--- config.mk ---
export PLATFORM = asap7
export DESIGN_NAME = bm_rng_out_fifo
export DESIGN_NICKNAME = d
export VERILOG_FILES = /design/src/rtl/bm_rng_out_fifo.sv
export SDC_FILE = /design/constraint.sdc
export NUM_CORES = 1
export LEC_CHECK = 0
export BUFFER_PORTS_ARGS = -buffer_cell BUFx4_ASAP7_75t_R
export CAP_MARGIN = 40
export CELL_PAD_IN_SITES_DETAIL_PLACEMENT = 1
export CELL_PAD_IN_SITES_GLOBAL_PLACEMENT = 1
export CORE_ASPECT_RATIO = 1.1
export CORE_MARGIN = 1
export CORE_UTILIZATION = 45
export CORNER = BC
export CTS_CLUSTER_DIAMETER = 20
export DETAILED_ROUTE_END_ITERATION = 7
export PLACE_DENSITY_LB_ADDON = 0.1
export SLEW_MARGIN = 20
export SYNTH_ARGS = -nofsm -noshare
export SYNTH_HDL_FRONTEND = slang
export SYNTH_SLANG_ARGS = --single-unit
--- constraint.sdc ---
# times in ps, capacitances in fF
create_clock -name clk -period 356 [get_ports clk]
set_clock_uncertainty 15 [all_clocks]
set_input_delay 17.8 -clock clk [delete_from_list [all_inputs] [get_ports clk]]
set_output_delay 17.8 -clock clk [all_outputs]
set_load 2 [all_outputs]
--- src/rtl/bm_rng_out_fifo.sv ---
// bm_rng_out_fifo
// Pair-wide FIFO behind bm_rng. Each (x0, x1) pair is captured on the
// generator's valid strobe. Pairs are replayed as a 16-bit ready/valid
// stream, x0 first and then x1. The generator cannot be stalled, so a pair
// that arrives while the FIFO is full is dropped whole. The drop sets the
// sticky overflow flag.
// Optional feature: define BM_FIFO_DROP_CNT_EN to add a saturating 16-bit
// drop counter and its drop_cnt output port.
module bm_rng_out_fifo #(
  parameter int DEPTH = 16,
  parameter int AW    = 4
) (
  input  logic          clk,
  input  logic          reset,
  input  logic [15:0]   in_x0,
  input  logic [15:0]   in_x1,
  input  logic          in_valid,
  output logic [15:0]   out_data,
  output logic          out_valid,
  input  logic          out_ready,
  output logic          out_last,
  output logic [AW:0]   level,
  output logic          overflow,
`ifdef BM_FIFO_DROP_CNT_EN
  output logic [15:0]   drop_cnt,
`endif
  input  logic          clr_ovf
);

  // Serialiser phase: which half of the head pair is presented.
  typedef enum logic {
    HALF_X0 = 1'b0,
    HALF_X1 = 1'b1
  } half_t;

  localparam logic [AW:0] PTR_ONE = (AW+1)'(1);

  // Storage, packed as {x1, x0}. It is never reset, because it is only
  // observable while non-empty.
  logic [31:0] mem [DEPTH];

  logic [AW:0] wr_ptr_q, wr_ptr_d;
  logic [AW:0] rd_ptr_q, rd_ptr_d;
  half_t       half_q, half_d;
  logic        overflow_q, overflow_d;

  logic        empty;
  logic        full;
  logic        push;
  logic        drop;
  logic        xfer;
  logic        pop;
  logic [31:0] head_pair;

  // Pointer-derived status. The extra MSB separates full from empty.
  assign empty = (wr_ptr_q == rd_ptr_q);
  assign full  = (wr_ptr_q[AW] != rd_ptr_q[AW]) &&
                 (wr_ptr_q[AW-1:0] == rd_ptr_q[AW-1:0]);

  // full is taken from the registered pointers. A pop on the same edge
  // therefore cannot make room for an incoming pair.
  assign push = in_valid & ~full;
  assign drop = in_valid & full;
  assign xfer = ~empty & out_ready;
  assign pop  = xfer & (half_q == HALF_X1);

  assign head_pair = mem[rd_ptr_q[AW-1:0]];

  // The output stream depends only on registers and memory. There is no
  // path from out_ready to these outputs.
  assign out_valid = ~empty;
  assign out_data  = (half_q == HALF_X1) ? head_pair[31:16] : head_pair[15:0];
  assign out_last  = (half_q == HALF_X1) & ~empty;
  assign level     = wr_ptr_q - rd_ptr_q;
  assign overflow  = overflow_q;

  // Capture an accepted pair into the slot addressed by the write pointer.
  always_ff @(posedge clk) begin
    if (push) begin
      mem[wr_ptr_q[AW-1:0]] <= {in_x1, in_x0};
    end
  end

  // Next-state logic for the pointers, the serialiser phase and the sticky flag.
  always_comb begin
    wr_ptr_d   = wr_ptr_q;
    rd_ptr_d   = rd_ptr_q;
    half_d     = half_q;
    overflow_d = overflow_q;

    if (push) begin
      wr_ptr_d = wr_ptr_q + PTR_ONE;
    end

    if (xfer) begin
      case (half_q)
        HALF_X0: half_d = HALF_X1;
        HALF_X1: begin
          half_d   = HALF_X0;
          rd_ptr_d = rd_ptr_q + PTR_ONE;
        end
        default: half_d = HALF_X0;
      endcase
    end

    // If a drop and a clear occur in the same cycle, the drop wins.
    if (drop) begin
      overflow_d = 1'b1;
    end else if (clr_ovf) begin
      overflow_d = 1'b0;
    end
  end

  // State register. Reset is asynchronous and may arrive mid-transfer.
  always_ff @(posedge clk or posedge reset) begin
    if (reset) begin
      wr_ptr_q   <= '0;
      rd_ptr_q   <= '0;
      half_q     <= HALF_X0;
      overflow_q <= 1'b0;
    end else begin
      wr_ptr_q   <= wr_ptr_d;
      rd_ptr_q   <= rd_ptr_d;
      half_q     <= half_d;
      overflow_q <= overflow_d;
    end
  end

`ifdef BM_FIFO_DROP_CNT_EN
  logic [15:0] drop_cnt_q, drop_cnt_d;

  // Saturating drop count. A drop in a clearing cycle restarts the count at 1.
  always_comb begin
    drop_cnt_d = drop_cnt_q;
    if (drop) begin
      if (clr_ovf) begin
        drop_cnt_d = 16'd1;
      end else if (drop_cnt_q != 16'hFFFF) begin
        drop_cnt_d = drop_cnt_q + 16'd1;
      end
    end else if (clr_ovf) begin
      drop_cnt_d = 16'd0;
    end
  end

  // Drop counter register.
  always_ff @(posedge clk or posedge reset) begin
    if (reset) begin
      drop_cnt_q <= 16'd0;
    end else begin
      drop_cnt_q <= drop_cnt_d;
    end
  end

  assign drop_cnt = drop_cnt_q;
`endif

endmodule

--- asap7_excerpts/config.mk ---
# From asap7/config.mk (excerpt)
# A value set with ?= is a default, which the design's own settings replace.
export DONT_USE_CELLS          = *x1p*_ASAP7* *xp*_ASAP7*
export DONT_USE_CELLS          += SDF* ICG*
export PLACE_DENSITY ?= 0.60
export MIN_ROUTING_LAYER       ?= M2
export MIN_CLK_ROUTING_LAYER   ?= M4
export MAX_ROUTING_LAYER       ?= M7
--- asap7_excerpts/tech.lef ---
# From asap7/lef/asap7_tech_1x_201209.lef (excerpt)
LAYER M1
  TYPE ROUTING ;
  DIRECTION VERTICAL ;
  PITCH 0.036 ;
  WIDTH 0.018 ;
END M1
LAYER M2
  TYPE ROUTING ;
  DIRECTION HORIZONTAL ;
  WIDTH 0.018 ;
  PITCH 0.045 0.036 ;
END M2
LAYER M3
  TYPE ROUTING ;
  DIRECTION VERTICAL ;
  PITCH 0.036 ;
  WIDTH 0.018 ;
END M3
LAYER M4
  TYPE ROUTING ;
  DIRECTION HORIZONTAL ;
  PITCH 0.048 ;
  WIDTH 0.024 ;
END M4
LAYER M5
  TYPE ROUTING ;
  DIRECTION VERTICAL ;
  PITCH 0.048 ;
  WIDTH 0.024 ;
END M5
LAYER M6
  TYPE ROUTING ;
  DIRECTION HORIZONTAL ;
  PITCH 0.064 ;
  WIDTH 0.032 ;
END M6
LAYER M7
  TYPE ROUTING ;
  DIRECTION VERTICAL ;
  PITCH 0.064 ;
  WIDTH 0.032 ;
  TYPE ROUTING ;
  DIRECTION VERTICAL ;
END M7
# From asap7/lef/asap7sc7p5t_28_R_1x_220121a.lef (excerpt)
SITE asap7sc7p5t
  CLASS CORE ;
  SIZE 0.054 BY 0.270 ;
END asap7sc7p5t
--- asap7_excerpts/setRC.tcl ---
# From asap7/setRC.tcl (excerpt)
# Resistance in kohm and capacitance in fF, per um of wire. Final timing uses extracted values instead.
set_layer_rc -layer M2 -resistance 4.62311E-02 -capacitance 1.84542E-01
set_layer_rc -layer M3 -resistance 3.63251E-02 -capacitance 1.53955E-01
set_layer_rc -layer M4 -resistance 2.03083E-02 -capacitance 1.89434E-01
set_layer_rc -layer M5 -resistance 1.93005E-02 -capacitance 1.71593E-01
set_layer_rc -layer M6 -resistance 1.18619E-02 -capacitance 1.76146E-01
set_layer_rc -layer M7 -resistance 1.25311E-02 -capacitance 1.47030E-01
set_wire_rc -signal -resistance 3.23151E-02 -capacitance 1.73323E-01
set_wire_rc -clock -resistance 5.13971E-02 -capacitance 1.44549E-01
--- asap7_excerpts/cells.lib ---
/* An excerpt, not the whole library; the values are those that the flow read. Cells: for some kinds
   of gate, the type with the most total area after synthesis of the first run. It also covers part
   of the worst setup path after synthesis of the first run. Some of that path's arcs have their
   delay table, with only the index points near the path's slews and loads. Of an arc's conditions,
   only those that set its delay on the path are kept. Units and nominal conditions, the same in
   each file, are given once. Everything else is left out. */
/* asap7/lib/NLDM/asap7sc7p5t_AO_RVT_FF_nldm_211120.lib.gz */
library (asap7sc7p5t_AO_RVT_FF_nldm_211120) {
  delay_model : table_lookup;
  capacitive_load_unit (1,ff);
  leakage_power_unit : "1pW";
  time_unit : "1ps";
  voltage_unit : "1V";
  nom_temperature : 0;
  nom_voltage : 0.77;
  operating_conditions (PVT_0P77V_0C) {
    process : 1;
    temperature : 0;
    voltage : 0.77;
  }
  cell (AO21x1_ASAP7_75t_R) {
    area : 0.08748;
    leakage_power () {
      value : 82.0151;
    }
    pin (Y) {
      direction : output;
      function : "(A1 * A2) + (B)";
    }
    pin (A1) {
      direction : input;
      capacitance : 0.620008;
      rise_capacitance : 0.620008;
      fall_capacitance : 0.611597;
    }
    pin (A2) {
      direction : input;
      capacitance : 0.634173;
      rise_capacitance : 0.634173;
      fall_capacitance : 0.634001;
    }
    pin (B) {
      direction : input;
      capacitance : 0.634463;
      rise_capacitance : 0.626818;
      fall_capacitance : 0.634463;
    }
  }
}
/* asap7/lib/NLDM/asap7sc7p5t_INVBUF_RVT_FF_nldm_220122.lib.gz */
library (asap7sc7p5t_INVBUF_RVT_FF_nldm_211120) {
  lu_table_template (delay_template_7x7_x1) {
    variable_1 : input_net_transition;
    variable_2 : total_output_net_capacitance;
  }
  cell (BUFx2_ASAP7_75t_R) {
    area : 0.0729;
    pin (Y) {
      direction : output;
      function : "A";
      timing () {
        related_pin : "A";
        timing_sense : positive_unate;
        timing_type : combinational;
        cell_fall (delay_template_7x7_x1) {
          index_1 ("20, 40");
          index_2 ("2.88, 5.76, 11.52, 23.04");
          values ( \
            "20.3794, 24.1683, 31.066, 44.5322", \
            "25.2633, 29.1814, 36.1697, 49.6531" \
          );
        }
      }
    }
    pin (A) {
      direction : input;
      capacitance : 0.577042;
      rise_capacitance : 0.577042;
      fall_capacitance : 0.576706;
    }
  }
  cell (INVx1_ASAP7_75t_R) {
    area : 0.04374;
    pin (Y) {
      direction : output;
      function : "!A";
      timing () {
        related_pin : "A";
        timing_sense : negative_unate;
        timing_type : combinational;
        cell_rise (delay_template_7x7_x1) {
          index_1 ("10, 20, 40");
          index_2 ("1.44, 2.88");
          values ( \
            "8.77241, 12.5882", \
            "11.5546, 16.0743", \
            "15.3862, 21.4407" \
          );
        }
      }
    }
    pin (A) {
      direction : input;
      capacitance : 0.683716;
      rise_capacitance : 0.683678;
      fall_capacitance : 0.683716;
    }
  }
}
/* asap7/lib/NLDM/asap7sc7p5t_OA_RVT_FF_nldm_211120.lib.gz */
library (asap7sc7p5t_OA_RVT_FF_nldm_211120) {
  cell (OA211x2_ASAP7_75t_R) {
    area : 0.11664;
    leakage_power () {
      value : 109.87;
    }
    pin (Y) {
      direction : output;
      function : "(A1 * B * C) + (A2 * B * C)";
    }
    pin (A1) {
      direction : input;
      capacitance : 0.541166;
      rise_capacitance : 0.536639;
      fall_capacitance : 0.541166;
    }
    pin (A2) {
      direction : input;
      capacitance : 0.570419;
      rise_capacitance : 0.570067;
      fall_capacitance : 0.570419;
    }
    pin (B) {
      direction : input;
      capacitance : 0.437017;
      rise_capacitance : 0.437017;
      fall_capacitance : 0.430291;
    }
    pin (C) {
      direction : input;
      capacitance : 0.447261;
      rise_capacitance : 0.447261;
      fall_capacitance : 0.439142;
    }
  }
}
/* asap7/lib/NLDM/asap7sc7p5t_SIMPLE_RVT_FF_nldm_211120.lib.gz */
library (asap7sc7p5t_SIMPLE_RVT_FF_nldm_250407) {
  lu_table_template (delay_template_7x7) {
    variable_1 : input_net_transition;
    variable_2 : total_output_net_capacitance;
  }
  cell (AND2x2_ASAP7_75t_R) {
    area : 0.08748;
    pin (Y) {
      direction : output;
      function : "(A * B)";
      timing () {
        related_pin : "B";
        timing_sense : positive_unate;
        timing_type : combinational;
        cell_rise (delay_template_7x7) {
          index_1 ("10, 20, 40, 80");
          index_2 ("1.44, 2.88");
          values ( \
            "16.0074, 18.5079", \
            "18.674, 21.1732", \
            "22.2, 24.7497", \
            "26.787, 29.3834" \
          );
        }
      }
    }
    pin (A) {
      direction : input;
      capacitance : 0.565527;
      rise_capacitance : 0.565527;
      fall_capacitance : 0.554236;
    }
    pin (B) {
      direction : input;
      capacitance : 0.577011;
      rise_capacitance : 0.576139;
      fall_capacitance : 0.577011;
    }
  }
  cell (MAJx2_ASAP7_75t_R) {
    area : 0.13122;
    pin (Y) {
      direction : output;
      function : "(A * B) + (A * C) + (B * C)";
      timing () {
        related_pin : "C";
        timing_sense : positive_unate;
        timing_type : combinational;
        when : "(!A * B)";
        cell_fall (delay_template_7x7) {
          index_1 ("5, 10, 20, 40");
          index_2 ("1.44, 2.88, 5.76");
          values ( \
            "19.4787, 22.0238, 26.22", \
            "20.8327, 23.3755, 27.5774", \
            "23.2751, 25.8125, 30.0167", \
            "27.2151, 29.8201, 34.1" \
          );
        }
      }
    }
    pin (A) {
      direction : input;
      capacitance : 0.660089;
      rise_capacitance : 0.660089;
      fall_capacitance : 0.659783;
    }
    pin (B) {
      direction : input;
      capacitance : 1.2507;
      rise_capacitance : 1.23965;
      fall_capacitance : 1.2507;
    }
    pin (C) {
      direction : input;
      capacitance : 1.07706;
      rise_capacitance : 1.07451;
      fall_capacitance : 1.07706;
    }
  }
  cell (NAND2x1_ASAP7_75t_R) {
    area : 0.08748;
    cell_leakage_power : 73.0228;
    leakage_power () {
      value : 73.0228;
    }
    pin (Y) {
      direction : output;
      function : "(!A) + (!B)";
    }
    pin (A) {
      direction : input;
      capacitance : 1.07898;
      rise_capacitance : 1.07898;
      fall_capacitance : 1.04531;
    }
    pin (B) {
      direction : input;
      capacitance : 1.08055;
      rise_capacitance : 1.07894;
      fall_capacitance : 1.08055;
    }
  }
  cell (NOR2x1_ASAP7_75t_R) {
    area : 0.08748;
    cell_leakage_power : 45.8729;
    leakage_power () {
      value : 45.8729;
    }
    pin (Y) {
      direction : output;
      function : "(!A * !B)";
    }
    pin (A) {
      direction : input;
      capacitance : 1.08944;
      rise_capacitance : 1.05275;
      fall_capacitance : 1.08944;
    }
    pin (B) {
      direction : input;
      capacitance : 1.10419;
      rise_capacitance : 1.10419;
      fall_capacitance : 1.10223;
    }
  }
  cell (XOR2x2_ASAP7_75t_R) {
    area : 0.16038;
    pin (Y) {
      direction : output;
      function : "(A * !B) + (!A * B)";
      timing () {
        related_pin : "B";
        timing_sense : non_unate;
        timing_type : combinational;
        cell_rise (delay_template_7x7) {
          index_1 ("5, 10, 20");
          index_2 ("1.44, 2.88");
          values ( \
            "23.7563, 26.3745", \
            "25.3921, 28.0178", \
            "28.3523, 30.9757" \
          );
        }
      }
    }
    pin (A) {
      direction : input;
      capacitance : 0.995826;
      rise_capacitance : 0.918719;
      fall_capacitance : 0.995826;
    }
    pin (B) {
      direction : input;
      capacitance : 1.08174;
      rise_capacitance : 1.08174;
      fall_capacitance : 1.0752;
    }
  }
}
/* asap7/lib/NLDM/asap7sc7p5t_SEQ_RVT_FF_nldm_220123.lib */
library (asap7sc7p5t_SEQ_RVT_FF_nldm_220123) {
  lu_table_template (delay_template_7x7) {
    variable_1 : input_net_transition;
    variable_2 : total_output_net_capacitance;
  }
  cell (DFFASRHQNx1_ASAP7_75t_R) {
    area : 0.37908;
    pin (QN) {
      direction : output;
      function : "IQN";
      timing () {
        related_pin : "CLK";
        timing_sense : non_unate;
        timing_type : rising_edge;
        cell_fall (delay_template_7x7) {
          index_1 ("5, 10, 20");
          index_2 ("0.72, 1.44, 2.88");
          values ( \
            "36.5224, 40.4407, 46.7566", \
            "38.0546, 41.9779, 48.2945", \
            "40.8568, 44.7739, 51.0991" \
          );
        }
      }
    }
    pin (CLK) {
      direction : input;
      capacitance : 0.503152;
      rise_capacitance : 0.503152;
      fall_capacitance : 0.502958;
    }
    pin (D) {
      direction : input;
      capacitance : 0.623429;
      rise_capacitance : 0.623429;
      fall_capacitance : 0.620511;
    }
    pin (RESETN) {
      direction : input;
      capacitance : 0.802909;
      rise_capacitance : 0.802909;
      fall_capacitance : 0.800303;
    }
    pin (SETN) {
      direction : input;
      capacitance : 1.16446;
      rise_capacitance : 1.16211;
      fall_capacitance : 1.16446;
    }
    ff (IQN,IQNN) {
      clear : "!SETN";
      clocked_on : "CLK";
      next_state : "!D";
      preset : "!RESETN";
    }
  }
  cell (DFFHQNx1_ASAP7_75t_R) {
    area : 0.2916;
    leakage_power () {
      value : 150.698;
    }
    pin (QN) {
      direction : output;
      function : "IQN";
    }
    pin (CLK) {
      direction : input;
      capacitance : 0.52201;
      rise_capacitance : 0.517449;
      fall_capacitance : 0.52201;
    }
    pin (D) {
      direction : input;
      capacitance : 0.62135;
      rise_capacitance : 0.62135;
      fall_capacitance : 0.619256;
    }
    ff (IQN,IQNN) {
      clocked_on : "CLK";
      next_state : "!D";
    }
  }
}
* Cells and area after synthesis of the first run, for the excerpt's cell types *
cells by type
  library cell                   count  area of all instances (um2)
  DFFHQNx1                       512    149.299
  NOR2x1                         518    45.315
  AO21x1                         389    34.030
  OA211x2                        192    22.395
  NAND2x1                        193    16.884
  BUFx2                          158    11.518
  INVx1                          206    9.010
  DFFASRHQNx1                    12     4.549
  XOR2x2                         5      0.802
  AND2x2                         9      0.787
  MAJx2                          2      0.262
  types not in the excerpt (24)  553    68.264
  all cells                      2749   363.115

* Worst setup path after synthesis of the first run, arc by arc *
Ideal clock, no wire load.

launch
  path type = register to output
  clock arrival at the launching flip-flop = 0.0 ps

arcs
  library cell  timing arc  edges         input transition (ps)  fanout  load (fF)  cell delay (ps)  arrival at the output (ps)
  DFFASRHQNx1   CLK -> QN   rise -> fall  0.0                    3       2.85       45.1             45.1
  BUFx2         A -> Y      fall -> fall  26.7                   10      5.87       26.0             71.1
  INVx1         A -> Y      fall -> rise  17.9                   4       2.31       13.6             84.7
  BUFx2         A -> Y      rise -> rise  17.9                   10      5.77       22.9             107.6
  BUFx2         A -> Y      rise -> rise  20.1                   10      5.95       23.8             131.4
  AND2x2        B -> Y      rise -> rise  20.7                   1       1.65       19.2             150.6
  FAx1          CI -> CON   rise -> fall  9.3                    2       2.73       20.6             171.2
  MAJx2         C -> Y      fall -> fall  38.7                   1       1.08       26.3             197.5
  MAJx2         C -> Y      fall -> fall  8.2                    1       1.08       19.7             217.2
  XOR2x2        B -> Y      fall -> rise  8.0                    1       2.00       25.7             243.0

end of the path
  data arrival time = 243.0 ps
  required time = 323.2 ps
  setup slack = 80.2 ps

==> report_table.html, run 1 <==
<table>
<tr><th>Metric</th><th>Value</th></tr>
<tr><th colspan="2">Floorplanning</th></tr>
<tr><td>CORE AREA</td><td>804 um^2</td></tr>
<tr><td>Die Height</td><td>around 32 um</td></tr>
<tr><td>Starting density of the core</td><td>roughly 45%</td></tr>
<tr><td>Die outline width</td><td>29.1 um</td></tr>
<tr><td>Die footprint</td><td>925 um^2</td></tr>
<tr><td>Top Ports</td><td>61</td></tr>
<tr><td>Std-Cell Rows</td><td>110</td></tr>
<tr><th colspan="2">Layout</th></tr>
<tr><td>Ant diodes</td><td>0</td></tr>
<tr><td>Most frequent standard cell in the layout excluding fill and tap cells</td><td>NOR2x1</td></tr>
<tr><td>Ratio of cells with drive above 1 in the final layout</td><td>33.4%</td></tr>
<tr><td>Net count, final</td><td>around 3k</td></tr>
<tr><td>Summed area of non-filler cells in the final layout</td><td>between 400 and 500 um^2</td></tr>
<tr><td>Post-synthesis to final-layout area growth</td><td>11.4%</td></tr>
<tr><td>Commonest cells after routing, fill and taps aside</td><td>518 x NOR2x1, 512 x DFFHQNx1, 389 x AO21x1</td></tr>
<tr><td>Filler-free cell count of the finished design</td><td>3251</td></tr>
<tr><td>FILL cells</td><td>approximately 5.2k</td></tr>
<tr><th colspan="2">Timing</th></tr>
<tr><td>Worst Slack Setup Final</td><td>-22.8 ps</td></tr>
<tr><td>Setup Viol. Count Final</td><td>16</td></tr>
<tr><td>Period utilisation layout</td><td>106%</td></tr>
<tr><td>Summed negative setup slack over all endpoints</td><td>-98.1 ps</td></tr>
<tr><td>Fmax</td><td>approximately 2600 MHz</td></tr>
<tr><td>Max-slew headroom</td><td>around 16%</td></tr>
<tr><td>Final hold violation count</td><td>0</td></tr>
<tr><td>Pin slew with the least headroom to its limit</td><td>between 200 and 300 ps</td></tr>
<tr><td>Final min period</td><td>between 300 and 400 ps</td></tr>
<tr><td>Max Slew Vio Count</td><td>0</td></tr>
<tr><td>Setup repair after global routing missed its margin</td><td>true</td></tr>
<tr><th colspan="2">CTS</th></tr>
<tr><td>Root buf cell</td><td>BUFx8</td></tr>
<tr><td>Total number of clock tree sinks</td><td>between 500 and 600</td></tr>
<tr><td>CTS tree</td><td>done</td></tr>
<tr><td>Worst-path clk slew</td><td>between 15 and 20 ps</td></tr>
<tr><td>Clock Tree Buf Depth</td><td>3</td></tr>
<tr><td>Worst skew pair latency</td><td>roughly 80 ps</td></tr>
<tr><td>H-Tree Depth</td><td>1</td></tr>
<tr><td>Number of buffers created by CTS</td><td>28</td></tr>
<tr><th colspan="2">Synth</th></tr>
<tr><td>Count of warnings emitted by yosys</td><td>1</td></tr>
<tr><td>Primary flip-flop cell chosen by synthesis mapping</td><td>DFFHQNx1</td></tr>
<tr><td>Per-instance average area after synthesis</td><td>approximately 0.13 um^2</td></tr>
<tr><td>Most area-consuming cells after synthesis</td><td>DFFHQNx1 41%, NOR2x1 12%, AO21x1 9.4%</td></tr>
<tr><td>Number of distinct library cell variants in the gate-level netlist after synthesis</td><td>35</td></tr>
<tr><td>Async set or reset register ratio after synthesis</td><td>~2.3%</td></tr>
<tr><td>Cell area after synthesis</td><td>363 um^2</td></tr>
<tr><td>Cell accounting for the most synthesized area</td><td>DFFHQNx1</td></tr>
<tr><td>Post-synth top area share</td><td>approximately two fifths</td></tr>
<tr><td>Fraction of the yosys area taken by sequential cells</td><td>between 40% and 50%</td></tr>
<tr><td>Number of synthesized register bits</td><td>between 500 and 600</td></tr>
<tr><td>Gate Count Post-Synth</td><td>between 2k and 3k</td></tr>
<tr><th colspan="2">Status</th></tr>
<tr><td>Violated checks</td><td>negative setup slack</td></tr>
<tr><td>Outcome</td><td>finished, violations left</td></tr>
<tr><th colspan="2">Worst setup path</th></tr>
<tr><td>Reg-to-reg startpoint</td><td>rd_ptr_q[0]</td></tr>
<tr><td>Worst setup SP type</td><td>register</td></tr>
<tr><td>Arr. time, crit path</td><td>~350 ps</td></tr>
<tr><td>Critical path type</td><td>register to output port</td></tr>
<tr><td>Start point of the critical path</td><td>rd_ptr_q[0]</td></tr>
<tr><td>CP Data Required Time</td><td>323 ps</td></tr>
<tr><td>Capturing element type of the critical path</td><td>output port</td></tr>
<tr><td>Critical-path maximum fanout</td><td>52</td></tr>
<tr><th colspan="2">Global routing</th></tr>
<tr><td>Global-route wire length before repair</td><td>between 10000 and 15000 um</td></tr>
<tr><td>Global-route congestion overflow total</td><td>0</td></tr>
<tr><td>Total GRT Usage</td><td>roughly an eighth</td></tr>
<tr><td>Via count of the first global-routing pass</td><td>between 20k and 25k</td></tr>
<tr><td>Pin count of the biggest net entering global routing</td><td>65</td></tr>
<tr><th colspan="2">Min path</th></tr>
<tr><td>Type of the tightest min-delay check</td><td>input port to register</td></tr>
<tr><td>Launch point of the worst hold path</td><td>in_x0[5]</td></tr>
<tr><th colspan="2">Detailed routing</th></tr>
<tr><td>Post-DRT Antenna Nets</td><td>0</td></tr>
<tr><td>Total iterations of the first detailed-routing run</td><td>6</td></tr>
<tr><td>Routed wl M3</td><td>~5000 um</td></tr>
<tr><td>Number of violations reported at the end of detailed-routing iteration 0</td><td>637</td></tr>
<tr><td>M4 routed wirelength</td><td>slightly above 800 um</td></tr>
<tr><td>Via count normalized by instance count</td><td>around 8</td></tr>
<tr><td>Routed M2 length</td><td>~4200 um</td></tr>
<tr><td>Remaining DRCs</td><td>0</td></tr>
<tr><td>Post-detailed-route wirelength per cell</td><td>between 3 and 4 um</td></tr>
<tr><td>Total Wirelength</td><td>10100 um</td></tr>
<tr><td>Vias</td><td>roughly 26k</td></tr>
<tr><th colspan="2">Place</th></tr>
<tr><td>Routability congestion estimate</td><td>between 0.5 and 0.6</td></tr>
<tr><td>Cells after DPL</td><td>~2.9k</td></tr>
<tr><td>PortBufs</td><td>60</td></tr>
<tr><td>Placed standard-cell area</td><td>roughly 360 um^2</td></tr>
<tr><td>Dpl hpwl</td><td>5850 um</td></tr>
<tr><th colspan="2">Power and ir drop</th></tr>
<tr><td>IR drop worst, VDD</td><td>about 0.017 V</td></tr>
<tr><td>PwrDens</td><td>36200 mW/mm^2</td></tr>
<tr><td>Final Power</td><td>between 10 and 15 mW</td></tr>
<tr><td>Cell leakage power</td><td>between 200 and 250 nW</td></tr>
<tr><th colspan="2">Flow run</th></tr>
<tr><td>Maximum capacitance violations</td><td>0</td></tr>
</table>
==> synthesized netlist by cell type (2+ instances only) <==
cell,n
AND2x2,9
AND3x1,3
AND4x1,4
AND4x2,4
AND5x1,9
AO21x1,389
AO21x2,124
AO221x1,32
AO31x2,16
BUFx12f,26
BUFx2,158
BUFx3,25
BUFx4f,22
BUFx6f,23
DFFASRHQNx1,12
DFFHQNx1,512
FAx1,2
INVx1,206
MAJx2,2
NAND2x1,193
NOR2x1,518
OA211x2,192
OA21x2,65
OA221x2,16
OAI21x1,65
OR2x2,64
OR3x1,2
OR4x1,33
OR5x1,2
XNOR2x2,12
XOR2x2,5
==> final cells by class <==
class                      instances  area (um^2)  share of cell area, %
multi-input combinational       1763          175                   43.4
sequential                       524          154                   38.0
timing repair buffer             418         44.4                   11.0
clock buffer                      40         11.8                   2.92
inverter                         207         9.49                   2.35
tap                              276         8.05                   1.99
clock inverter                    10        0.875                  0.216
tie                               12        0.525                  0.130
timing repair inverter             1        0.117                 0.0288
==> path summary, 6_finish.rpt <==
kind                       slack [ps]     endpoint  cells past startpoint
max                               -23  out_data[8]                      9
min                                 4    mem[8][5]                      5
max reg2reg                        -1  mem[14][30]                      8
min reg2reg                        34   mem[15][6]                      2
max in group asynchronous         298  wr_ptr_q[3]                      8
min in group asynchronous          10  rd_ptr_q[3]                      8
==> routing by layer <==
| layer | vias up | track usage, % | part of all wire [%] |
|---|---|---|---|
| M1 | 9525 | - | - |
| M2 | 14800 | 30.2 | 41 |
| M3 | 1306 | 25.9 | 50 |
| M4 | 123 | 1.56 | 8.0 |
| M5 | 0 | 1.36 | 1.2 |
| M6 | 0 | 0 | 0 |
| M7 | - | 0 | 0 |
==> per-stage QoR <==
stage               util (%)  setup slack, ps  hold slack [ps]
floorplan                  -             80.2            -3.09
global placement        45.3             51.0             15.2
detailed placement      45.3             48.1             15.1
CTS                     49.0            -5.79           0.0378
global route            50.3            -31.5             1.37
finish                  50.3            -22.8             3.60
==> state kept, by name, summed over array words and instances (netlist names) <==
name	cells
mem	512
rd_ptr_q	5
overflow	1
half_q	1
wr_ptr_q	5
==> critical path, stage by stage, from the launching register on <==
cell and delay (ps):
DFFASRHQNx1 46, BUFx6f 20, BUFx6f 15, BUFx12f 14, OR2x2 31, OAI21x1 9
AO221x1 24, OA221x2 34, AO31x2 20, BUFx4 19
==> what timing repair did <==
item | CTS | global route
hold buffers | 171 | 0
endpoints found under the hold margin | 536 | 0
resized for setup | 54 | 74
setup endpoints to repair | 18 | 16
setup buffers | 11 | 49
cloned | 6 | 22
pin swaps | 2 | 17
==> report_power, final <==
part	switching, mW	total, mW	internal (mW)
logic	3.30	7.45	4.15
registers	0.954	5.39	4.44
clock network	0.837	1.80	0.965
total	5.09	14.6	9.55
==> cell families (layout without fill, tap and decap cells) <==
kind of cell | count (synthesis) | after routing | share of synthesized area [%]
flip-flops | 524 | 524 | 42.4
other | 1 | 12 | 0.0120
buffers and inverters | 461 | 676 | 9.79
XOR/XNOR | 18 | 18 | 0.799
adder cells (fa/ha/maj) | 4 | 4 | 0.185
AO/OA/AOI/OAI | 900 | 900 | 26.3
AND/OR/NAND/NOR | 841 | 841 | 20.5
Note: power is estimated with default switching activity, not from simulation.
==> run 2, diff against run 1 <==
--- a/config.mk
+++ b/config.mk
@@ -18,3 +18,3 @@
 export PLACE_DENSITY_LB_ADDON = 0.1
-export SLEW_MARGIN = 20
+export SLEW_MARGIN = 10
 export SYNTH_ARGS = -nofsm -noshare
@@ -22 +22,2 @@
 export SYNTH_SLANG_ARGS = --single-unit
+export TNS_END_PERCENT = 20
==> constraint.sdc (replaced) <==
# times in ps, capacitances in fF
create_clock -name clk -period 356 [get_ports clk]
set_clock_uncertainty 15 [all_clocks]
set_input_delay 71.2 -clock clk [delete_from_list [all_inputs] [get_ports clk]]
set_output_delay 71.2 -clock clk [all_outputs]
set_load 2 [all_outputs]
==> run 2 against run 1 <==
- the flow still finishes with violations (negative setup slack)
- first-iteration DRC count is 26% lower
- combinational power fell by 5.4%
- utilization decreased by 2.1 points
- final area down 4.1%
- clock power about the same
- worst hold slack got worse by 0.18 ps
- critical endpoint is now out_data[1]
- largest cell class unchanged
- highest routed layer unchanged
==> report_table.html, run 2 (same netlist as run 1, synthesis figures left out) <==
<table>
<tr><th>Metric</th><th>Value</th></tr>
<tr><th colspan="2">Status</th></tr>
<tr><td>Outcome</td><td>finished, violations left</td></tr>
<tr><td>Violated checks</td><td>negative setup slack</td></tr>
<tr><th colspan="2">Flow run</th></tr>
<tr><td>Maximum capacitance violations</td><td>0</td></tr>
<tr><th colspan="2">Worst setup path</th></tr>
<tr><td>CP Data Required Time</td><td>270 ps</td></tr>
<tr><td>Setup slack of the most critical reg-to-reg path</td><td>about 19 ps</td></tr>
<tr><td>Reg2Reg Depth</td><td>11</td></tr>
<tr><td>Reg-to-reg startpoint</td><td>rd_ptr_q[0]</td></tr>
<tr><td>Max incr delay on CP</td><td>52 ps</td></tr>
<tr><td>Critical-path maximum fanout</td><td>46</td></tr>
<tr><td>Worst setup SP type</td><td>register</td></tr>
<tr><td>Critical path type</td><td>register to output port</td></tr>
<tr><td>CP endpoint</td><td>out_data[1]</td></tr>
<tr><td>Crit-path slowest cell</td><td>OA211x2</td></tr>
<tr><td>Reg-to-reg critical path endpoint</td><td>mem[10][11]</td></tr>
<tr><td>Arr. time, crit path</td><td>~330 ps</td></tr>
<tr><td>Capturing element type of the critical path</td><td>output port</td></tr>
<tr><td>Ordered list of cells on the worst path</td><td>BUFx3, BUFx12f, OA211x2, OA21x2, OA221x2, AO31x2, BUFx4</td></tr>
<tr><td>Start point of the critical path</td><td>rd_ptr_q[2]</td></tr>
<tr><th colspan="2">CTS</th></tr>
<tr><td>Root buf cell</td><td>BUFx8</td></tr>
<tr><td>Total number of clock tree sinks</td><td>524</td></tr>
<tr><td>CTS tree</td><td>done</td></tr>
<tr><td>Worst skew pair latency</td><td>around 80 ps</td></tr>
<tr><td>Number of buffers created by CTS</td><td>28</td></tr>
<tr><td>Worst-path clk slew</td><td>about 22 ps</td></tr>
<tr><td>Clock Tree Buf Depth</td><td>3</td></tr>
<tr><td>H-Tree Depth</td><td>1</td></tr>
<tr><th colspan="2">Timing</th></tr>
<tr><td>Worst Slack Setup Final</td><td>-62.7 ps</td></tr>
<tr><td>Setup Viol. Count Final</td><td>19</td></tr>
<tr><td>Fmax</td><td>2390 MHz</td></tr>
<tr><td>Max-slew headroom</td><td>between 60% and 70%</td></tr>
<tr><td>Smallest hold slack</td><td>3.42 ps</td></tr>
<tr><td>Setup repair after global routing missed its margin</td><td>true</td></tr>
<tr><td>Final hold violation count</td><td>0</td></tr>
<tr><td>Pin slew with the least headroom to its limit</td><td>100 ps</td></tr>
<tr><td>Final min period</td><td>roughly 420 ps</td></tr>
<tr><td>Summed negative setup slack over all endpoints</td><td>-834 ps</td></tr>
<tr><td>Max Slew Vio Count</td><td>0</td></tr>
<tr><td>Period utilisation layout</td><td>118%</td></tr>
<tr><th colspan="2">Place</th></tr>
<tr><td>Place WS</td><td>23.6 ps</td></tr>
<tr><td>PortBufs</td><td>60</td></tr>
<tr><td>Dpl hpwl</td><td>a little under 6000 um</td></tr>
<tr><td>Cells after DPL</td><td>2951</td></tr>
<tr><td>Placed standard-cell area</td><td>between 300 and 400 um^2</td></tr>
<tr><td>Routability congestion estimate</td><td>approximately 0.56</td></tr>
<tr><th colspan="2">Detailed routing</th></tr>
<tr><td>Total iterations of the first detailed-routing run</td><td>4</td></tr>
<tr><td>Remaining DRCs</td><td>0</td></tr>
<tr><td>Vias</td><td>24.2k</td></tr>
<tr><td>Total Wirelength</td><td>approximately 9400 um</td></tr>
<tr><td>Post-DRT Antenna Nets</td><td>0</td></tr>
<tr><td>Via count normalized by instance count</td><td>roughly 8</td></tr>
<tr><td>Number of violations reported at the end of detailed-routing iteration 0</td><td>around 470</td></tr>
<tr><td>Post-detailed-route wirelength per cell</td><td>slightly above 3 um</td></tr>
<tr><th colspan="2">Layout</th></tr>
<tr><td>Ant diodes</td><td>0</td></tr>
<tr><td>Core Util, Final</td><td>between 40% and 50%</td></tr>
<tr><td>Most frequent standard cell in the layout excluding fill and tap cells</td><td>NOR2x1</td></tr>
<tr><td>Filler-free cell count of the finished design</td><td>3050</td></tr>
<tr><td>Net count, final</td><td>around 2.8k</td></tr>
<tr><td>Commonest cells after routing, fill and taps aside</td><td>517 x NOR2x1, 512 x DFFHQNx1, 389 x AO21x1</td></tr>
<tr><td>Post-synthesis to final-layout area growth</td><td>6.80%</td></tr>
<tr><td>Ratio of cells with drive above 1 in the final layout</td><td>between 20% and 30%</td></tr>
<tr><td>Max FFs per register</td><td>512</td></tr>
<tr><td>Summed area of non-filler cells in the final layout</td><td>approximately 390 um^2</td></tr>
<tr><td>FILL cells</td><td>5051</td></tr>
<tr><th colspan="2">Power and ir drop</th></tr>
<tr><td>Power share of the combinational group</td><td>a little under 50%</td></tr>
<tr><td>Design internal power</td><td>9.31 mW</td></tr>
<tr><td>Cell leakage power</td><td>around 240 nW</td></tr>
<tr><td>Net switching fraction of the power</td><td>between 30% and 40%</td></tr>
<tr><td>IR drop worst, VDD</td><td>0.0150 V</td></tr>
<tr><td>PwrDens</td><td>approximately 37000 mW/mm^2</td></tr>
<tr><td>Final Power</td><td>around 14 mW</td></tr>
<tr><td>Clk network pwr share</td><td>about 13%</td></tr>
<tr><td>Seq pwr share</td><td>a little under two fifths</td></tr>
<tr><td>Switching power of the nets</td><td>4.92 mW</td></tr>
<tr><th colspan="2">Global routing</th></tr>
<tr><td>Global-route wire length before repair</td><td>13600 um</td></tr>
<tr><td>Total GRT Usage</td><td>11.8%</td></tr>
<tr><td>Via count of the first global-routing pass</td><td>22.2k</td></tr>
<tr><td>Pin count of the biggest net entering global routing</td><td>just under 60</td></tr>
<tr><td>Global-route congestion overflow total</td><td>0</td></tr>
<tr><th colspan="2">Floorplanning</th></tr>
<tr><td>Die outline width</td><td>approximately 29 um</td></tr>
<tr><td>CORE AREA</td><td>~800 um^2</td></tr>
<tr><td>Starting density of the core</td><td>between 40% and 50%</td></tr>
<tr><td>Die Height</td><td>roughly 32 um</td></tr>
<tr><td>Std-Cell Rows</td><td>110</td></tr>
<tr><td>Die footprint</td><td>925 um^2</td></tr>
<tr><td>Top Ports</td><td>61</td></tr>
<tr><th colspan="2">Min path</th></tr>
<tr><td>Type of the tightest min-delay check</td><td>input port to register</td></tr>
</table>
## run 2: cell types whose count changed in the layout (fill, tap and decap cells not counted), sizes merged
cell / previous run / this run
BUF: 458 / 263
CKINVDC: 1 / 0
INV: 217 / 212
## run 2: worst min path at each step
| stage | from | end | slack [ps] | depth (start not counted) |
|---|---|---|---|---|
| CTS | in_x1[11] | mem[6][27] | 0.2 | 2 |
| global route | in_x0[4] | mem[8][4] | 0.7 | 2 |
| global placement | overflow | overflow | 24 | 1 |
| floorplan | overflow | overflow | 22 | 1 |
| detailed placement | overflow | overflow | 24 | 1 |
| finish | in_x1[11] | mem[8][27] | 3 | 2 |
## run 2: critical path, delay by kind of cell (launching register included)
family,cells,cell delay [ps]
AOI/OAI and AO/OA,4,116
buffers and inverters,3,59
DFF,1,50
## run 2: area by class of cell
| class | instances | area (um^2) | area share, % |
|---|---|---|---|
| Sequential cell | 524 | 154 | 39.7 |
| Inverter | 207 | 9.20 | 2.37 |
| Tie cell | 12 | 0.525 | 0.135 |
| Timing Repair Buffer | 217 | 27.8 | 7.17 |
| Tap cell | 276 | 8.05 | 2.08 |
| Clock buffer | 46 | 12.3 | 3.18 |
| Clock inverter | 5 | 0.365 | 0.0940 |
| Multi-Input combinational cell | 1763 | 176 | 45.3 |
## run 2: routing by layer
layer	vias up	track usage (%)	routed length, um	share of wire [%]
M6	0	0	0	0
M3	963	25.6	4740	50
M4	86	1.80	619	6.6
M5	0	1.39	139	1.5
M7	-	0	0	0
M1	9123	-	-	-
M2	14100	28.4	3900	42
## run 2: power groups by stage
stage	clock network, mW	registers, mW	logic (mW)
after global placement	0	5.45	6.52
final	1.79	5.39	7.05
after detailed placement	0	5.47	6.57
after global routing	1.87	5.46	7.35
after CTS	1.81	5.39	6.95
after floorplan	0	5.38	5.63
## run 2: repair_timing
action / CTS / global route
pin swaps: 21 / 20
gates resized for setup: 81 / 21
hold buffers: 4 / 0
setup endpoints to repair: 21 / 22
setup buffers: 27 / 6
gates cloned: 8 / 3
hold endpoints to repair: 14 / 0
==> run 3, diff against run 2 <==
BUFFER_PORTS_ARGS = -buffer_cell BUFx2_ASAP7_75t_R   (was -buffer_cell BUFx4_ASAP7_75t_R)
CTS_CLUSTER_DIAMETER = 10   (was 20)
==> run 3 against run 2 <==
- the run still ends with negative setup slack unresolved
- non-clock buffer count is 1 higher
- worst setup slack better by 8.3 ps
- first-iteration DRC count is 6.6% higher
- largest power group unchanged
- critical endpoint is now out_data[8]
- register-to-register slack worse by 15 ps
- count of clock-buffer cells in the layout is 10 lower
==> report_table.html, run 3 (same netlist as run 1, synthesis figures left out) <==
<table>
<tr><th>Metric</th><th>Value</th></tr>
<tr><th colspan="2">CTS</th></tr>
<tr><td>Clock Tree Buf Depth</td><td>3</td></tr>
<tr><td>Root buf cell</td><td>BUFx8</td></tr>
<tr><td>CTS tree</td><td>done</td></tr>
<tr><td>Number of buffers created by CTS</td><td>31</td></tr>
<tr><td>Worst skew pair latency</td><td>80 ps</td></tr>
<tr><td>Total number of clock tree sinks</td><td>about 520</td></tr>
<tr><td>H-Tree Depth</td><td>1</td></tr>
<tr><td>Worst-path clk slew</td><td>16 ps</td></tr>
<tr><th colspan="2">Timing</th></tr>
<tr><td>Worst Slack Setup Final</td><td>-54.3 ps</td></tr>
<tr><td>Final hold violation count</td><td>0</td></tr>
<tr><td>Period utilisation layout</td><td>115%</td></tr>
<tr><td>Final min period</td><td>between 400 and 500 ps</td></tr>
<tr><td>Fmax</td><td>between 2000 and 2500 MHz</td></tr>
<tr><td>Max-slew headroom</td><td>a little over three fifths</td></tr>
<tr><td>Setup repair after global routing missed its margin</td><td>true</td></tr>
<tr><td>Pin slew with the least headroom to its limit</td><td>119 ps</td></tr>
<tr><td>Max Slew Vio Count</td><td>0</td></tr>
<tr><td>Setup Viol. Count Final</td><td>21</td></tr>
<tr><th colspan="2">Status</th></tr>
<tr><td>Outcome</td><td>finished, violations left</td></tr>
<tr><td>Violated checks</td><td>negative setup slack</td></tr>
<tr><th colspan="2">Floorplanning</th></tr>
<tr><td>Starting density of the core</td><td>a little under half</td></tr>
<tr><td>Top Ports</td><td>between 60 and 70</td></tr>
<tr><td>Std-Cell Rows</td><td>110</td></tr>
<tr><td>Die outline width</td><td>29.1 um</td></tr>
<tr><td>CORE AREA</td><td>around 800 um^2</td></tr>
<tr><td>Die Height</td><td>31.8 um</td></tr>
<tr><td>Die footprint</td><td>about 920 um^2</td></tr>
<tr><th colspan="2">Layout</th></tr>
<tr><td>Net count, final</td><td>2796</td></tr>
<tr><td>Commonest cells after routing, fill and taps aside</td><td>517 x NOR2x1, 512 x DFFHQNx1, 389 x AO21x1</td></tr>
<tr><td>Most frequent standard cell in the layout excluding fill and tap cells</td><td>NOR2x1</td></tr>
<tr><td>Ratio of cells with drive above 1 in the final layout</td><td>about 29%</td></tr>
<tr><td>Ant diodes</td><td>0</td></tr>
<tr><td>Max FFs per register</td><td>approximately 510</td></tr>
<tr><td>Post-synthesis to final-layout area growth</td><td>6.99%</td></tr>
<tr><td>Summed area of non-filler cells in the final layout</td><td>388 um^2</td></tr>
<tr><th colspan="2">Detailed routing</th></tr>
<tr><td>Vias</td><td>24.4k</td></tr>
<tr><td>Routed wl M3</td><td>between 4000 and 5000 um</td></tr>
<tr><td>Routed M2 length</td><td>around 4000 um</td></tr>
<tr><td>Post-DRT Antenna Nets</td><td>0</td></tr>
<tr><td>Number of violations reported at the end of detailed-routing iteration 0</td><td>around 500</td></tr>
<tr><td>Remaining DRCs</td><td>0</td></tr>
<tr><td>Total iterations of the first detailed-routing run</td><td>4</td></tr>
<tr><td>Total Wirelength</td><td>about 9500 um</td></tr>
<tr><td>Via count normalized by instance count</td><td>7.98</td></tr>
<tr><td>Post-detailed-route wirelength per cell</td><td>3.09 um</td></tr>
<tr><td>M4 routed wirelength</td><td>659 um</td></tr>
<tr><th colspan="2">Worst setup path</th></tr>
<tr><td>Start point of the critical path</td><td>rd_ptr_q[0]</td></tr>
<tr><td>CP endpoint</td><td>out_data[8]</td></tr>
<tr><td>Reg-to-reg startpoint</td><td>rd_ptr_q[0]</td></tr>
<tr><td>Setup slack of the most critical reg-to-reg path</td><td>between 3 and 4 ps</td></tr>
<tr><td>Max incr delay on CP</td><td>about 47 ps</td></tr>
<tr><td>Ordered list of cells on the worst path</td><td>BUFx6f, BUFx6f, BUFx24, OR2x2, OAI21x1, AO221x1, OA221x2, AO31x2, BUFx6f</td></tr>
<tr><td>Reg2Reg Depth</td><td>12</td></tr>
<tr><td>Worst setup SP type</td><td>register</td></tr>
<tr><td>Critical-path maximum fanout</td><td>32</td></tr>
<tr><td>Top cell by count, worst path</td><td>BUFx6f</td></tr>
<tr><td>CP Data Required Time</td><td>~270 ps</td></tr>
<tr><td>Arr. time, crit path</td><td>between 300 and 400 ps</td></tr>
<tr><td>Reg-to-reg critical path endpoint</td><td>mem[8][26]</td></tr>
<tr><td>Critical path type</td><td>register to output port</td></tr>
<tr><td>Crit-path slowest cell</td><td>DFFASRHQNx1</td></tr>
<tr><td>Capturing element type of the critical path</td><td>output port</td></tr>
<tr><th colspan="2">Power and ir drop</th></tr>
<tr><td>Clk network pwr share</td><td>between 10% and 20%</td></tr>
<tr><td>Power share of the combinational group</td><td>49.1%</td></tr>
<tr><td>Design internal power</td><td>roughly 9.2 mW</td></tr>
<tr><td>Seq pwr share</td><td>37.8%</td></tr>
<tr><td>Switching power of the nets</td><td>between 5 and 6 mW</td></tr>
<tr><td>Cell leakage power</td><td>approximately 240 nW</td></tr>
<tr><td>Net switching fraction of the power</td><td>between 30% and 40%</td></tr>
<tr><td>PwrDens</td><td>approximately 37000 mW/mm^2</td></tr>
<tr><td>IR drop worst, VDD</td><td>between 0.015 and 0.02 V</td></tr>
<tr><th colspan="2">Place</th></tr>
<tr><td>Placed standard-cell area</td><td>363 um^2</td></tr>
<tr><td>PortBufs</td><td>60</td></tr>
<tr><td>Routability congestion estimate</td><td>approximately 0.56</td></tr>
<tr><td>Dpl hpwl</td><td>between 5000 and 6000 um</td></tr>
<tr><td>Place WS</td><td>29.8 ps</td></tr>
<tr><th colspan="2">Flow run</th></tr>
<tr><td>Maximum capacitance violations</td><td>0</td></tr>
<tr><th colspan="2">Global routing</th></tr>
<tr><td>Pin count of the biggest net entering global routing</td><td>50</td></tr>
<tr><td>Via count of the first global-routing pass</td><td>22.2k</td></tr>
<tr><td>Total GRT Usage</td><td>between 10% and 20%</td></tr>
<tr><td>Global-route wire length before repair</td><td>~14000 um</td></tr>
<tr><td>Global-route congestion overflow total</td><td>0</td></tr>
<tr><th colspan="2">Min path</th></tr>
<tr><td>Type of the tightest min-delay check</td><td>input port to register</td></tr>
</table>
## run 3: power groups by stage
stage	clock network (mW)	logic, mW	registers (mW)
floorplan	0	5.63	5.38
global placement	0	6.39	5.47
global route	1.96	7.31	5.47
CTS	1.90	6.78	5.41
detailed placement	0	6.44	5.48
finish	1.88	7.01	5.40
## run 3: area by class of cell
class / instances / area (um^2)
fillers: 5072 / 415
multi-input cells: 1763 / 176
flip-flops and latches: 524 / 154
repair buffers: 218 / 26.3
clock buffers: 36 / 11.0
inverters: 207 / 9.19
well taps: 276 / 8.05
clock inverters: 22 / 3.75
tie cells: 12 / 0.525
## run 3: metal layers
layer	share of wire [%]	global-route usage, %	up-vias
M7	0	0	-
M6	0	0	0
M5	1.4	1.30	0
M4	7.0	1.37	89
M3	49	24.7	1049
M2	43	29.3	14100
M1	-	-	9135
## run 3: worst min-delay path by stage
stage / cells past startpoint / slack (ps) / to / start
4_1_cts: 2 / 0.3 / mem[15][20] / in_x1[4]
6_report: 2 / 6 / mem[13][23] / in_x1[7]
2_1_floorplan: 1 / 22 / overflow / overflow
3_3_place_gp: 1 / 30 / overflow / overflow
3_5_place_dp: 1 / 30 / overflow / overflow
5_1_grt: 2 / 1 / mem[15][20] / in_x1[4]
## run 3: stage by stage
step           util [%]  power (mW)  hold slack, ps  setup TNS [ps]  std cells
6_report           48.4        14.3            6.12            -831       3058
5_1_grt            48.4        14.7            1.07           -1048       3058
4_1_cts            47.8        14.1           0.335            -707       3036
3_5_place_dp       45.2        11.9            30.1               0       2942
3_3_place_gp       45.2        11.9            30.0               0       2942
2_1_floorplan         -        11.0            22.0               0       2760
## run 3: timing repair
item	in CTS	in global routing
endpoints found under the hold margin	14	0
gates cloned	8	10
setup endpoints to repair	22	22
hold buffers	5	0
pin swaps	22	24
setup buffers	23	12
resized for setup	56	43
## run 3: worst max-delay path: cells and delay by family (launching register included)
kind	cells	cell delay, ps
and+or+nand+nor	1	30
DFF	1	47
AOI/OAI and AO/OA	4	76
buffers and inverters	4	65
